`config.mk`:
```
export PLATFORM = asap7
export DESIGN_NAME = dram_arbiter
export DESIGN_NICKNAME = d
export VERILOG_FILES = /design/src/rtl/xm23_mem_pkg.sv /design/src/rtl/dram_arbiter.sv
export SDC_FILE = /design/constraint.sdc
export NUM_CORES = 1
export LEC_CHECK = 0
export ABC_AREA = 1
export ABC_CLOCK_PERIOD_IN_PS = 220
export BUFFER_PORTS_ARGS = -buffer_cell BUFx2_ASAP7_75t_R
export CELL_PAD_IN_SITES_DETAIL_PLACEMENT = 1
export CELL_PAD_IN_SITES_GLOBAL_PLACEMENT = 1
export CORE_ASPECT_RATIO = 1.1
export CORE_MARGIN = 1.2
export CORE_UTILIZATION = 25
export CORNER = BC
export DETAILED_ROUTE_END_ITERATION = 10
export GPL_TIMING_DRIVEN = 0
export PLACE_DENSITY_LB_ADDON = 0.1
export SYNTH_ARGS = -nofsm -noshare
export SYNTH_HDL_FRONTEND = slang
export SYNTH_SLANG_ARGS = --single-unit
```
`constraint.sdc`:
```
# times in ps, capacitances in fF
create_clock -name clk -period 220 [get_ports clk]
set_input_delay 11 -clock clk [delete_from_list [all_inputs] [get_ports clk]]
set_output_delay 11 -clock clk [all_outputs]
set_load 2 [all_outputs]
```
`src/rtl/xm23_mem_pkg.sv`:
```
`default_nettype none
// ============================================================================
// Module   : xm23_mem_pkg
// Purpose  : Shared widths and state encodings for the XM23 data-RAM path.
// Revision : 1.0  initial release
// ============================================================================
package xm23_mem_pkg;

  localparam int XM23_DADDR_W = 15;
  localparam int XM23_DATA_W  = 16;

  // Debug-access sequencer states of the data-RAM arbiter.
  typedef enum logic [2:0] {
    S_IDLE    = 3'd0,
    S_WAIT    = 3'd1,
    S_ISSUE   = 3'd2,
    S_CAPTURE = 3'd3,
    S_ACK     = 3'd4
  } arb_state_t;

  // Which requester owned the RAM in a given cycle.
  typedef enum logic {
    GRANT_CPU = 1'b0,
    GRANT_DBG = 1'b1
  } grant_t;

endpackage
`default_nettype wire

```
`src/rtl/dram_arbiter.sv`:
```
`default_nettype none
// ============================================================================
// Module   : dram_arbiter
// Purpose  : Shares the single-port data RAM between the pipeline (fixed
//            priority) and a debug port, with a starvation counter that
//            forces a debug slot and stalls the CPU for one cycle.
// Revision : 1.0  initial release
// ============================================================================
module dram_arbiter
  import xm23_mem_pkg::*;
#(
  parameter int ADDR_W   = XM23_DADDR_W,
  parameter int DATA_W   = XM23_DATA_W,
  parameter int MAX_WAIT = 8
) (
  input  logic              clk,
  input  logic              init,
  input  logic              cpu_req,
  input  logic              cpu_wren,
  input  logic [ADDR_W-1:0] cpu_addr,
  input  logic [DATA_W-1:0] cpu_wdata,
  output logic [DATA_W-1:0] cpu_rdata,
  output logic              cpu_stall,
  input  logic              dbg_req,
  input  logic              dbg_wren,
  input  logic [ADDR_W-1:0] dbg_addr,
  input  logic [DATA_W-1:0] dbg_wdata,
  output logic [DATA_W-1:0] dbg_rdata,
  output logic              dbg_ack,
  output logic              dbg_busy,
  output logic [ADDR_W-1:0] ram_address,
  output logic [DATA_W-1:0] ram_data,
  output logic              ram_wren,
  input  logic [DATA_W-1:0] ram_q
);

  // Last WAIT count before the debug access is forced through.
  localparam logic [7:0] WAIT_LAST = 8'(MAX_WAIT - 1);

  arb_state_t        state_q,     state_d;
  logic [7:0]        wait_cnt_q,  wait_cnt_d;
  grant_t            last_grant_q, last_grant_d;
  logic              req_wren_q,  req_wren_d;
  logic [ADDR_W-1:0] req_addr_q,  req_addr_d;
  logic [DATA_W-1:0] req_wdata_q, req_wdata_d;
  logic [DATA_W-1:0] dbg_rdata_q, dbg_rdata_d;

  // State, counter, captured request and read-back register update.
  always_ff @(posedge clk) begin
    if (init) begin
      state_q      <= S_IDLE;
      wait_cnt_q   <= '0;
      last_grant_q <= GRANT_CPU;
      req_wren_q   <= 1'b0;
      req_addr_q   <= '0;
      req_wdata_q  <= '0;
      dbg_rdata_q  <= '0;
    end else begin
      state_q      <= state_d;
      wait_cnt_q   <= wait_cnt_d;
      last_grant_q <= last_grant_d;
      req_wren_q   <= req_wren_d;
      req_addr_q   <= req_addr_d;
      req_wdata_q  <= req_wdata_d;
      dbg_rdata_q  <= dbg_rdata_d;
    end
  end

  // Next-state logic of the debug sequencer and starvation counter.
  always_comb begin
    state_d     = state_q;
    wait_cnt_d  = wait_cnt_q;
    req_wren_d  = req_wren_q;
    req_addr_d  = req_addr_q;
    req_wdata_d = req_wdata_q;
    dbg_rdata_d = dbg_rdata_q;
    last_grant_d = (state_q == S_ISSUE) ? GRANT_DBG : GRANT_CPU;
    case (state_q)
      S_IDLE: begin
        if (dbg_req) begin
          req_wren_d  = dbg_wren;
          req_addr_d  = dbg_addr;
          req_wdata_d = dbg_wdata;
          state_d     = S_WAIT;
        end
      end
      S_WAIT: begin
        // CPU keeps priority until it goes idle or the limit is reached.
        if (!cpu_req || (wait_cnt_q == WAIT_LAST)) begin
          state_d = S_ISSUE;
        end else begin
          wait_cnt_d = wait_cnt_q + 8'd1;
        end
      end
      S_ISSUE: begin
        wait_cnt_d = '0;
        state_d    = S_CAPTURE;
      end
      S_CAPTURE: begin
        // ram_q now holds the data addressed during ISSUE.
        if (!req_wren_q) begin
          dbg_rdata_d = ram_q;
        end
        state_d = S_ACK;
      end
      S_ACK: begin
        state_d = S_IDLE;
      end
      default: begin
        state_d = S_IDLE;
      end
    endcase
  end

  // RAM port mux: debug owns the RAM only in ISSUE; init blocks any write.
  always_comb begin
    ram_address = cpu_addr;
    ram_data    = cpu_wdata;
    ram_wren    = cpu_req & cpu_wren;
    cpu_stall   = 1'b0;
    if (init) begin
      ram_address = '0;
      ram_data    = '0;
      ram_wren    = 1'b0;
    end else if (state_q == S_ISSUE) begin
      ram_address = req_addr_q;
      ram_data    = req_wdata_q;
      ram_wren    = req_wren_q;
      cpu_stall   = cpu_req;
    end
  end

  assign cpu_rdata = ram_q;
  assign dbg_rdata = dbg_rdata_q;
  assign dbg_ack   = (state_q == S_ACK) && !init;
  assign dbg_busy  = (state_q != S_IDLE);

  // A debug grant is always followed by the capture cycle.
  a_dbg_grant_then_capture: assert property (
    @(posedge clk) disable iff (init)
      (last_grant_q == GRANT_DBG) |-> (state_q == S_CAPTURE)
  );

endmodule
`default_nettype wire
```
Word-level counts from Yosys, hierarchy flattened. Cells that the tools add are included.

Add/subtract/negate cells: 1. Multiply operators: 0. Div/mod/pow operators: 0. $lt $le $gt $ge: 0. Equal/unequal tests: 8. Shifts and indexed selects: 0. Multiplexer cells: 13. Bitwise gates (word level): 2. Reductions and logical operators: 11.

Operator list (count): two-way mux 16 bit (2); two-way mux 15 bit (2); one-hot mux 8 bit (2 select lines) (1); one-hot mux 3 bit (4 select lines) (1); adder 8 x 1 -> 8 bit (second input constant) (1); equality test 8 x 3 -> 1 bit (second input constant) (1); two-way mux 8 bit (1); AND reduction 2 bit (4); equality test 3 x 2 -> 1 bit (second input constant) (2); two-way mux 3 bit (2); != test 2 bit (second input constant) (3); two-way mux 1 bit (4); equality test 3 x 1 -> 1 bit (second input constant) (1); equality test 3 bit (second input constant) (1); zero test 3 bit (1); nonzero test 3 bit (1); zero test 1 bit (2); nonzero test 2 bit (1); AND 1 bit (1); logical AND 1 bit (1); logical OR 1 bit (1); inverter 1 bit (1).

Bits in registers: 59. Latch bits: 0. Bits in writable memories: 0. ROM bits: 0. Input port bits: 84. Output and inout bits: 67. Word-level logic and storage cells: 41. Memories kept: 0.

Depth between registers and ports, before layout. Gate-level depths: netlist of the first run.

Depth in word-level cells: 4. Depth in mapped cells: 8. Gate-level depth less buffers: 7.

Worst setup path before layout of the first run. OpenSTA, ideal clock, no wires.

Kind: register -> register. From: register wait_cnt_q[0]. To: register wait_cnt_q[0]. Library setup time: 15.0 ps. Data arrival time: 147.6 ps. Required time: 205.0 ps. Slack: 57.4 ps. Cell stages (with the launch flop): 8. Buffers on the path: 0. Clock period less this slack: 162.6 ps. Cell sequence: DFFHQNx1 > INVx1 > NAND2x1 > NOR2x1 > NAND2x1 > NAND2x1 > NOR2x1 > OA21x2.

Longest elaborated chain between the ends: 4. Elaborated cells between the ends (all ways): 7. Those cells by class: add/sub: 1; eq/ne: 2; mux: 2; reduce/logical: 2.

RTL lines: from (decl) (line dram_arbiter.sv:41) `logic [7:0] wait_cnt_q, wait_cnt_d;`; from (signal assigned) (line dram_arbiter.sv:60) `wait_cnt_q <= wait_cnt_d;`; parallel branches: the longest is 4 deep, another holds adder 8 x 1 -> 8 bit.

Parallel ways; which one is timed is not known. The select of a mux whose other input is x is not followed. A chain may end at the register's enable or synchronous reset.

Worst setup path in the final report of the first run.
From: register state_q[0]. To: output ram_data[1].

Longest elaborated chain between the ends: 3.

RTL lines: from (decl) (line dram_arbiter.sv:40) `arb_state_t state_q, state_d;`; from (signal assigned) (line dram_arbiter.sv:59) `state_q <= state_d;`; equality test 3 x 2 -> 1 bit (line dram_arbiter.sv:125) `end else if (state_q == S_ISSUE) begin`; two-way mux 16 bit (line dram_arbiter.sv:125); two-way mux 16 bit (line dram_arbiter.sv:121) `if (init) begin`; to (decl) (line dram_arbiter.sv:32) `output logic [DATA_W-1:0] ram_data,`.

No other way between the ends.

==> results of run 1 <==
==> what timing repair did <==
| action | 4_1_cts | 5_1_grt |
|---|---|---|
| setup buffers | 4 | 4 |
| hold buffers | 121 | 3 |
| gates resized for setup | 9 | 27 |
| endpoints found under the setup margin | 30 | 30 |
| cloned | 0 | 3 |
| endpoints found under the hold margin | 51 | 3 |
==> area by class of cell <==
class	instances	area, µm²
multi-input cells	202	23.53
inverters	67	2.974
fillers	1242	109.4
flip-flops and latches	59	17.23
clock buffers	13	1.939
clock inverters	2	0.1458
repair buffers	284	21.29
plain buffers	39	3.893
well taps	104	3.033
==> cell usage in the layout, fill, tap and decap left out, types with 5 or more instances in the layout <==
master    instances
BUFx2           275
INVx1            65
AOI21x1          57
DFFHQNx1         57
OAI21x1          52
BUFx3            34
AO22x2           20
NAND2x1          17
NOR2x1           15
AO22x1           12
BUFx4             9
BUFx6f            8
BUFx4f            5
==> power breakdown <==
part	internal (µW)	switching [µW]	total, µW
sequential	449	25.3	474
combinational	178	163	341
clock	234	161	395
total	861	349	1210
==> state kept, by name, indices dropped and copies added (netlist names) <==
signal / flops
state_q: 3
wait_cnt_q: 8
req_wdata_q: 16
dbg_rdata: 16
req_addr_q: 15
req_wren_q: 1
==> worst paths after layout <==
kind                  start             end  slack [ps]
max reg2reg      state_q[1]  req_addr_q[10]          34
min reg2reg  req_addr_q[12]  req_addr_q[12]          36
max              state_q[0]     ram_data[1]           5
min            dbg_wdata[5]  req_wdata_q[5]           2
==> per-layer routing <==
metal | up-vias | track usage (%)
M1 | 1782 | -
M2 | 2263 | 13.05
M3 | 193 | 12.96
M4 | 84 | 3.259
M5 | 0 | 3.188
M6 | 0 | 0
M7 | - | 0
==> logic make-up after synthesis <==
kind of cell           count (synthesis)  share of synthesized area [%]
AND/OR/NAND/NOR                       54                          11.71
AO/OA/AOI/OAI                        148                          37.79
flip-flops                            59                          36.37
buffers and inverters                107                          14.12
==> worst max-delay path: stages (launching register included) <==
cell and delay, ps:
DFFHQNx2 53, AND3x4 28, NOR2x2 9, BUFx6f 17, BUFx4f 15, AO22x1 15
BUFx2 16
==> stage by stage <==
step / worst slack [ps] / hold WS, ps
6_report: 4.866 / 2.048
5_1_grt: -4.359 / 0.07258
4_1_cts: 1.410 / 0.09756
3_5_place_dp: 37.40 / 23.83
3_3_place_gp: 37.65 / 23.95
2_1_floorplan: 57.36 / 13.95
==> metrics, run 1 <==
Final min period 215.1 ps; Placed Cells 621; dpl hpwl ~1.0 mm; DRT iter0 DRCs 31; Via density 5.613; power per cell area ~16,000 nW/µm²; relative slew slack approximately 80%; # setup viols final 0; Ports around 150; Hold Path Cell Cnt 5; CP endpoint kind output pin; P&R area growth vs syn 56.53%; Final Wtd Congestion 0.5450; drt drc 0; WL/cell 1.831 µm; gate count after technology mapping 368; area leader, netlist DFFHQNx1; Worst-Margin Slew 57.40 ps; Synth top area share 36.37%; top layer in use M5; All-Layer GR Usage under 10%; Crit Path Class reg -> out; via count 4,322; overall power ~1200 µW; unrepaired setup endpoints after global routing yes; synth top area cells DFFHQNx1 36%, AOI21x1 14%, OAI21x1 13%; sequential-to-total area share from yosys stat 36.37%; Ys Warns 1; # Max-Cap Violations 0; worst-skew pair later-pin latency roughly 46 ps; status finished, final reports clean; critical path fanouts, max 7; Core Area 183.5 µm²; synthesized area 47.30 µm²; Finished Layout Cells 770; Highest Clock Rate 4648 MHz; Die H 16.83 µm; cell area after layout about 74 µm²; clock-pin slew on the worst setup and hold paths 16 ps; Detail Route M4 WL 131 µm; gr ovfl total 0; largest net degree at the start of global routing 11; top-count cell post-synth INVx1; commonest cells in the netlist 65 x INVx1, 59 x DFFHQNx1, 57 x AOI21x1; htree depth 3; Pre-antenna DRT Iters 3; # rows 52; first-pass GRT wire length 2.216 mm; CTS Sinks 59; Starting Density 25.78%; M3 wire length 655 µm; Max clock buf depth 2; max-slew violations 0; synthesized area per cell 0.1285 µm²; Diodes inserted 0; wire length on M2 533 µm; maximum vdd drop a little over 4 mV; Mapped Nets 452; Final Hold Viols 0; Seq cells post-synth 59; share of cells above drive strength 1 between 50% and 60%; Static Leak 0.04177 µW; NumNets Final 746; Async SR Flop Fraction 0%; R2R depth 7; most common flop cell mapped by yosys DFFHQNx1; synth unique cells 27; Final Util 40.35%; CTS Buf Count 9; number of global-route vias before repair 4,569; critical path startpoint category register; Routed WL 1.410 mm; CTS tree built; HP Class in -> reg; Worst Path Required 209 ps; period utilisation layout 97.79%; clk root buf BUFx4; Die W 15.51 µm; die area around 260 µm²; Total Neg Setup Slack 0 ps; post-route ant nets 0; Area after DPL 61.19 µm²; clock skew 2.613 ps; Critical Path AT 204 ps; IO buf count about 150
Power figures use the tool's default switching activity.
==> inputs of run 2 (changes only) <==
Settings changed: CORE_UTILIZATION 25 to 38.
==> run 2 against run 1 <==
  * Cell area fell by 4.5%
  * Setup slack gained 1.9 ps
  * Cell count down 6.5%
  * Sequential cell count did not move
  * Routed wire length shrank 6.2%
  * Maximum frequency increased by 0.90%
  * Core utilization rose by 19 points
  * Sequential share of layout area rose by 1.1 points
  * Critical path type unchanged
  * Largest power group unchanged
==> metrics, run 2 (synthesis results as in run 1) <==
status finished, final reports clean; period utilisation layout 96.91% (-0.87 points); Die W 13.04 µm (-16%); max-slew violations 0 (unchanged); Crit Path Class reg -> out; IO buf count 149 (unchanged); share of cells above drive strength 1 54.72% (-2.0 points); Via density 5.817 (+3.6%); Final Wtd Congestion 0.5446 (about the same); first-pass GRT wire length 2.110 mm (-4.8%); P&R area growth vs syn 49.47%; commonest cells after routing, fill and taps aside 268 x BUFx2, 65 x INVx1, 57 x AOI21x1, 57 x DFFHQNx1, 52 x OAI21x1; Final Hold Viols 0 (unchanged); commonest non-fill, non-tap cell in the layout BUFx2; # setup viols final 0 (unchanged); clock skew 2.020 ps (-0.5932 ps); CTS Buf Count 9 (unchanged); Routed WL 1.322 mm (-6.2%); worst reg2reg setup slack 47 ps (+13 ps); dpl hpwl 963.1 µm (-7.8%); Worst-Margin Slew 54.50 ps (-2.896 ps); CTS tree built; All-Layer GR Usage 9.061% (+2.4 points); Critical Path AT 202 ps (-2 ps); critical path fanouts, max 10 (+3); Highest Clock Rate 4690 MHz (+0.90%); Ports 151 (unchanged); CP max-delay cell DFFHQNx2; clk root buf BUFx4; cell area after layout 70.70 µm² (-4.5%); drt drc 0 (unchanged); Max clock buf depth 2 (unchanged); largest stage delay on the critical path 47 ps (-6 ps); maximum vdd drop 7.306 mV (+79%); Diodes inserted 0 (unchanged); die area 183.8 µm² (-30%); wire length on M2 449 µm (-16%); htree depth 3 (unchanged); relative slew slack 82.97% (+0.91 points); post-route ant nets 0 (unchanged); clock-pin slew on the worst setup and hold paths 16 ps (about the same); power per cell area 16,970 nW/µm² (+3.9%); Static Leak 0.03968 µW (-5.0%); M3 wire length 649 µm (-0.92%); worst-skew pair later-pin latency 45 ps (about the same); largest net degree at the start of global routing 11 (unchanged); unrepaired setup endpoints after global routing no; Total Neg Setup Slack 0 ps (unchanged); CP endpoint kind output pin; number of global-route vias before repair 4,514 (-1.2%); # Max-Cap Violations 0 (unchanged); CTS Sinks 59 (unchanged); WL/cell 1.836 µm (+0.27%); Core Area 120.0 µm² (-35%); Final min period 213.2 ps (-1.922 ps); Area after DPL 60.61 µm² (-0.95%); crit-path cells AND2x2, AND3x2, BUFx3, AO22x1, BUFx2; Die H 14.10 µm (-16%); # rows 42 (-19%); DRT iter0 DRCs 66 (+110%); NumNets Final 715 (-4.2%); Starting Density 39.41% (+14 points); Worst Path Required 209 ps (about the same); gr ovfl total 0 (unchanged); critical path startpoint category register; Pre-antenna DRT Iters 3 (unchanged); WHS 1.875 ps (-0.1735 ps); HP Class in -> reg; via count 4,188 (-3.1%); Detail Route M4 WL 110 µm (-16%)
## run 2: changes by cell type in the layout (fill, tap and decap cells not counted)
cell and change:
BUFx3 -19, BUFx2 -7, BUFx6f -2, AND3x2 +1, AND3x4 -1, BUFx4f -1
INVx3 -1
## run 2: final cells by class
class	instances	area, µm²
buffer	39	3.835
multi-input combinational	202	23.43
clock buffer	15	2.172
sequential	59	17.23
clock inverter	1	0.07290
fill	984	49.32
tap	84	2.449
inverter	67	2.974
timing repair buffer	253	18.53
## run 2: final timing paths
| kind | from | endpoint | cells after the start |
|---|---|---|---|
| hold / removal | dbg_req | req_wdata_q[3] | 4 |
| hold reg to reg | req_addr_q[2] | req_addr_q[2] | 1 |
| setup reg to reg | state_q[2] | wait_cnt_q[1] | 7 |
| setup / recovery | state_q[0] | ram_data[0] | 5 |
## run 2: timing repair
action	CTS	global route
resized for setup	5	4
hold endpoints to repair	51	0
gates cloned	1	0
hold buffers	98	0
setup endpoints to repair	30	29
setup buffers	2	3
## run 2: critical path: cells and delay by family (launching register included)
kind / cells / cell delay (ps)
flip-flops: 1 / 47
AO/OA/AOI/OAI: 1 / 21
buffers and inverters: 2 / 38
AND/OR/NAND/NOR: 2 / 48
## run 2: report_power, final
part	switching, µW	internal (µW)	total [µW]
clock network	157	253	410
logic	158	158	316
registers	24.4	449	473
## run 2: per-stage QoR
stage	utilization, %	setup WS, ps	total power [µW]	std cells
2_1_floorplan	-	57.36	669.0	368
3_3_place_gp	50.50	36.97	755.4	601
3_5_place_dp	50.50	34.77	758.3	601
4_1_cts	58.59	1.029	1202	718
5_1_grt	58.90	0.5526	1235	720
6_report	58.90	6.788	1200	720
## run 2: layer usage
metal  global-route usage (%)  up-vias  part of all wire, %
M1                          -     1721                    -
M5                      4.528        2                  8.5
M2                      17.18     2136                   34
M4                      4.045      113                  8.3
M7                          0        -                    0
M3                      18.54      216                   49
M6                          0        0                    0
==> inputs of run 3 (changes only) <==
Settings changed: MAX_ROUTING_LAYER from default to M5, SKIP_CTS_REPAIR_TIMING from default to 1.
==> run 3 against run 2 <==
  * Via count is 1.4% higher
  * Clock power barely moved
  * Cell area is 1.3% higher
  * First-iteration DRC count grew 47%
  * Setup slack worse by 4.5 ps
  * Register-to-register slack barely moved
  * Global-route usage is 1.3 points higher
  * Sequential share of layout area decreased by 0.32 points
  * Core utilization is 0.78 points higher
  * Hold slack about the same
  * Cell count grew 0.69%
  * Clock-buffer cell count unchanged
  * Critical endpoint is now ram_address[5]
  * Largest cell class unchanged
  * Largest power group unchanged
==> metrics, run 3 (synthesis results as in run 1) <==
WL/cell 1.840 µm (+0.21%); period utilisation layout 98.97% (+2.1 points); Final Util 59.68% (+0.78 points); Max clock buf depth 2 (unchanged); max-slew violations 0 (unchanged); Worst Path Required 209 ps (about the same); Diodes inserted 0 (unchanged); Core Area 120.0 µm² (unchanged); worst reg2reg setup slack 47 ps (about the same); clock-pin slew on the worst setup and hold paths 16 ps (about the same); Crit Path Class reg -> out; Pre-antenna DRT Iters 2 (-1); Highest Clock Rate 4593 MHz (-2.1%); Critical Path AT 207 ps (+5 ps); Finished Layout Cells 725 (+0.69%); power per cell area 16,910 nW/µm² (-0.39%); Ports 151 (unchanged); Die W 13.04 µm (unchanged); Via density 5.857 (+0.69%); Final Hold Viols 0 (unchanged); CTS tree built; CTS Sinks 59 (unchanged); clk root buf BUFx4; WHS Endpoint req_wdata_q[3]; Routed WL 1.334 mm (+0.91%); HP Class in -> reg; Worst R2R Start state_q[1]; # Max-Cap Violations 0 (unchanged); clock skew 2.260 ps (+0.2398 ps); maximum vdd drop 7.647 mV (+4.7%); Starting Density 39.41% (unchanged); Final Wtd Congestion 0.5816 (+6.8%); # rows 42 (unchanged); IO buf count 149 (unchanged); first-pass GRT wire length 1.846 mm (-13%); Area after DPL 60.61 µm² (unchanged); CTS Buf Count 9 (unchanged); via count 4,246 (+1.4%); CP endpoint kind output pin; Hold Path Cell Cnt 4 (unchanged); status finished, final reports clean; unrepaired setup endpoints after global routing yes; cell area after layout 71.63 µm² (+1.3%); NumNets Final 720 (+0.70%); dpl hpwl 963.1 µm (unchanged); R2R depth 6 (-1); gr ovfl total 0 (unchanged); hold path start dbg_req; relative slew slack 82.82% (-0.15 points); critical path startpoint category register; Placed Cells 601 (unchanged); number of global-route vias before repair 3,952 (-12%); critical path fanouts, max 7 (-3); die area 183.8 µm² (unchanged); post-route ant nets 0 (unchanged); Static Leak 0.04080 µW (+2.8%); All-Layer GR Usage 10.32% (+1.3 points); Total Neg Setup Slack 0 ps (unchanged); Worst-Margin Slew 54.98 ps (+0.4820 ps); Crit Reg-Reg Endpoint req_addr_q[1]; Die H 14.10 µm (unchanged); worst-skew pair later-pin latency 45 ps (about the same); P&R area growth vs syn 51.45%; Final min period 217.7 ps (+4.525 ps); drt drc 0 (unchanged); DRT iter0 DRCs 97 (+47%); commonest cells after routing, fill and taps aside 251 x BUFx2, 65 x INVx1, 57 x AOI21x1, 57 x DFFHQNx1, 52 x OAI21x1; largest net degree at the start of global routing 11 (unchanged); htree depth 3 (unchanged); commonest non-fill, non-tap cell in the layout BUFx2; share of cells above drive strength 1 55.07% (+0.35 points); overall power 1211 µW (+0.92%); # setup viols final 0 (unchanged)
run 3: changes by cell type in the layout (fill, tap and decap cells not counted), sizes merged:
| cell | previous run | this run |
|---|---|---|
| BUF | 307 | 312 |
run 3: metrics by stage:
stage	hold slack (ps)	setup WS, ps
2_1_floorplan	13.95	57.36
3_3_place_gp	23.35	36.93
3_5_place_dp	24.26	34.73
4_1_cts	-25.62	-14.99
5_1_grt	0.6770	-5.301
6_report	1.829	2.263
run 3: area by class of cell:
cell class / instances / area [µm²]
inverter: 67 / 2.989
clock inverter: 1 / 0.07290
buffer: 40 / 3.966
multi-input combinational: 202 / 23.43
timing repair buffer: 257 / 19.32
tap: 84 / 2.449
fill: 976 / 48.39
sequential: 59 / 17.23
clock buffer: 15 / 2.172
run 3: critical path: stages, from the launching register on:
cell,delay (ps)
DFFHQNx1,38
BUFx6f,16
INVx4,6
AND3x4,20
NOR2x2,10
BUFx6f,17
BUFx6f,16
AO22x2,18
BUFx3,14
run 3: report_power, final:
part,switching [µW],internal [µW]
combinational,160,167
clock,158,253
sequential,24.5,449
total,342,869
run 3: how the worst max path moves through the flow:
| stage | startpoint | endpoint | slack, ps |
|---|---|---|---|
| after floorplan | wait_cnt_q[0] | wait_cnt_q[0] | 57 |
| after global placement | state_q[0] | ram_data[0] | 37 |
| after detailed placement | state_q[0] | ram_data[0] | 35 |
| after CTS | state_q[0] | ram_data[0] | -15 |
| after global routing | state_q[1] | ram_data[14] | -5 |
| final | state_q[1] | ram_address[5] | 2 |
run 3: layer usage:
metal | GRT usage, % | vias to the layer above | routed length, µm
M1 | - | 1731 | -
M2 | 15.93 | 2172 | 467
M3 | 14.48 | 231 | 657
M4 | 4.089 | 112 | 105
M5 | 4.796 | 0 | 103
M6 | - | 0 | 0
M7 | - | - | 0
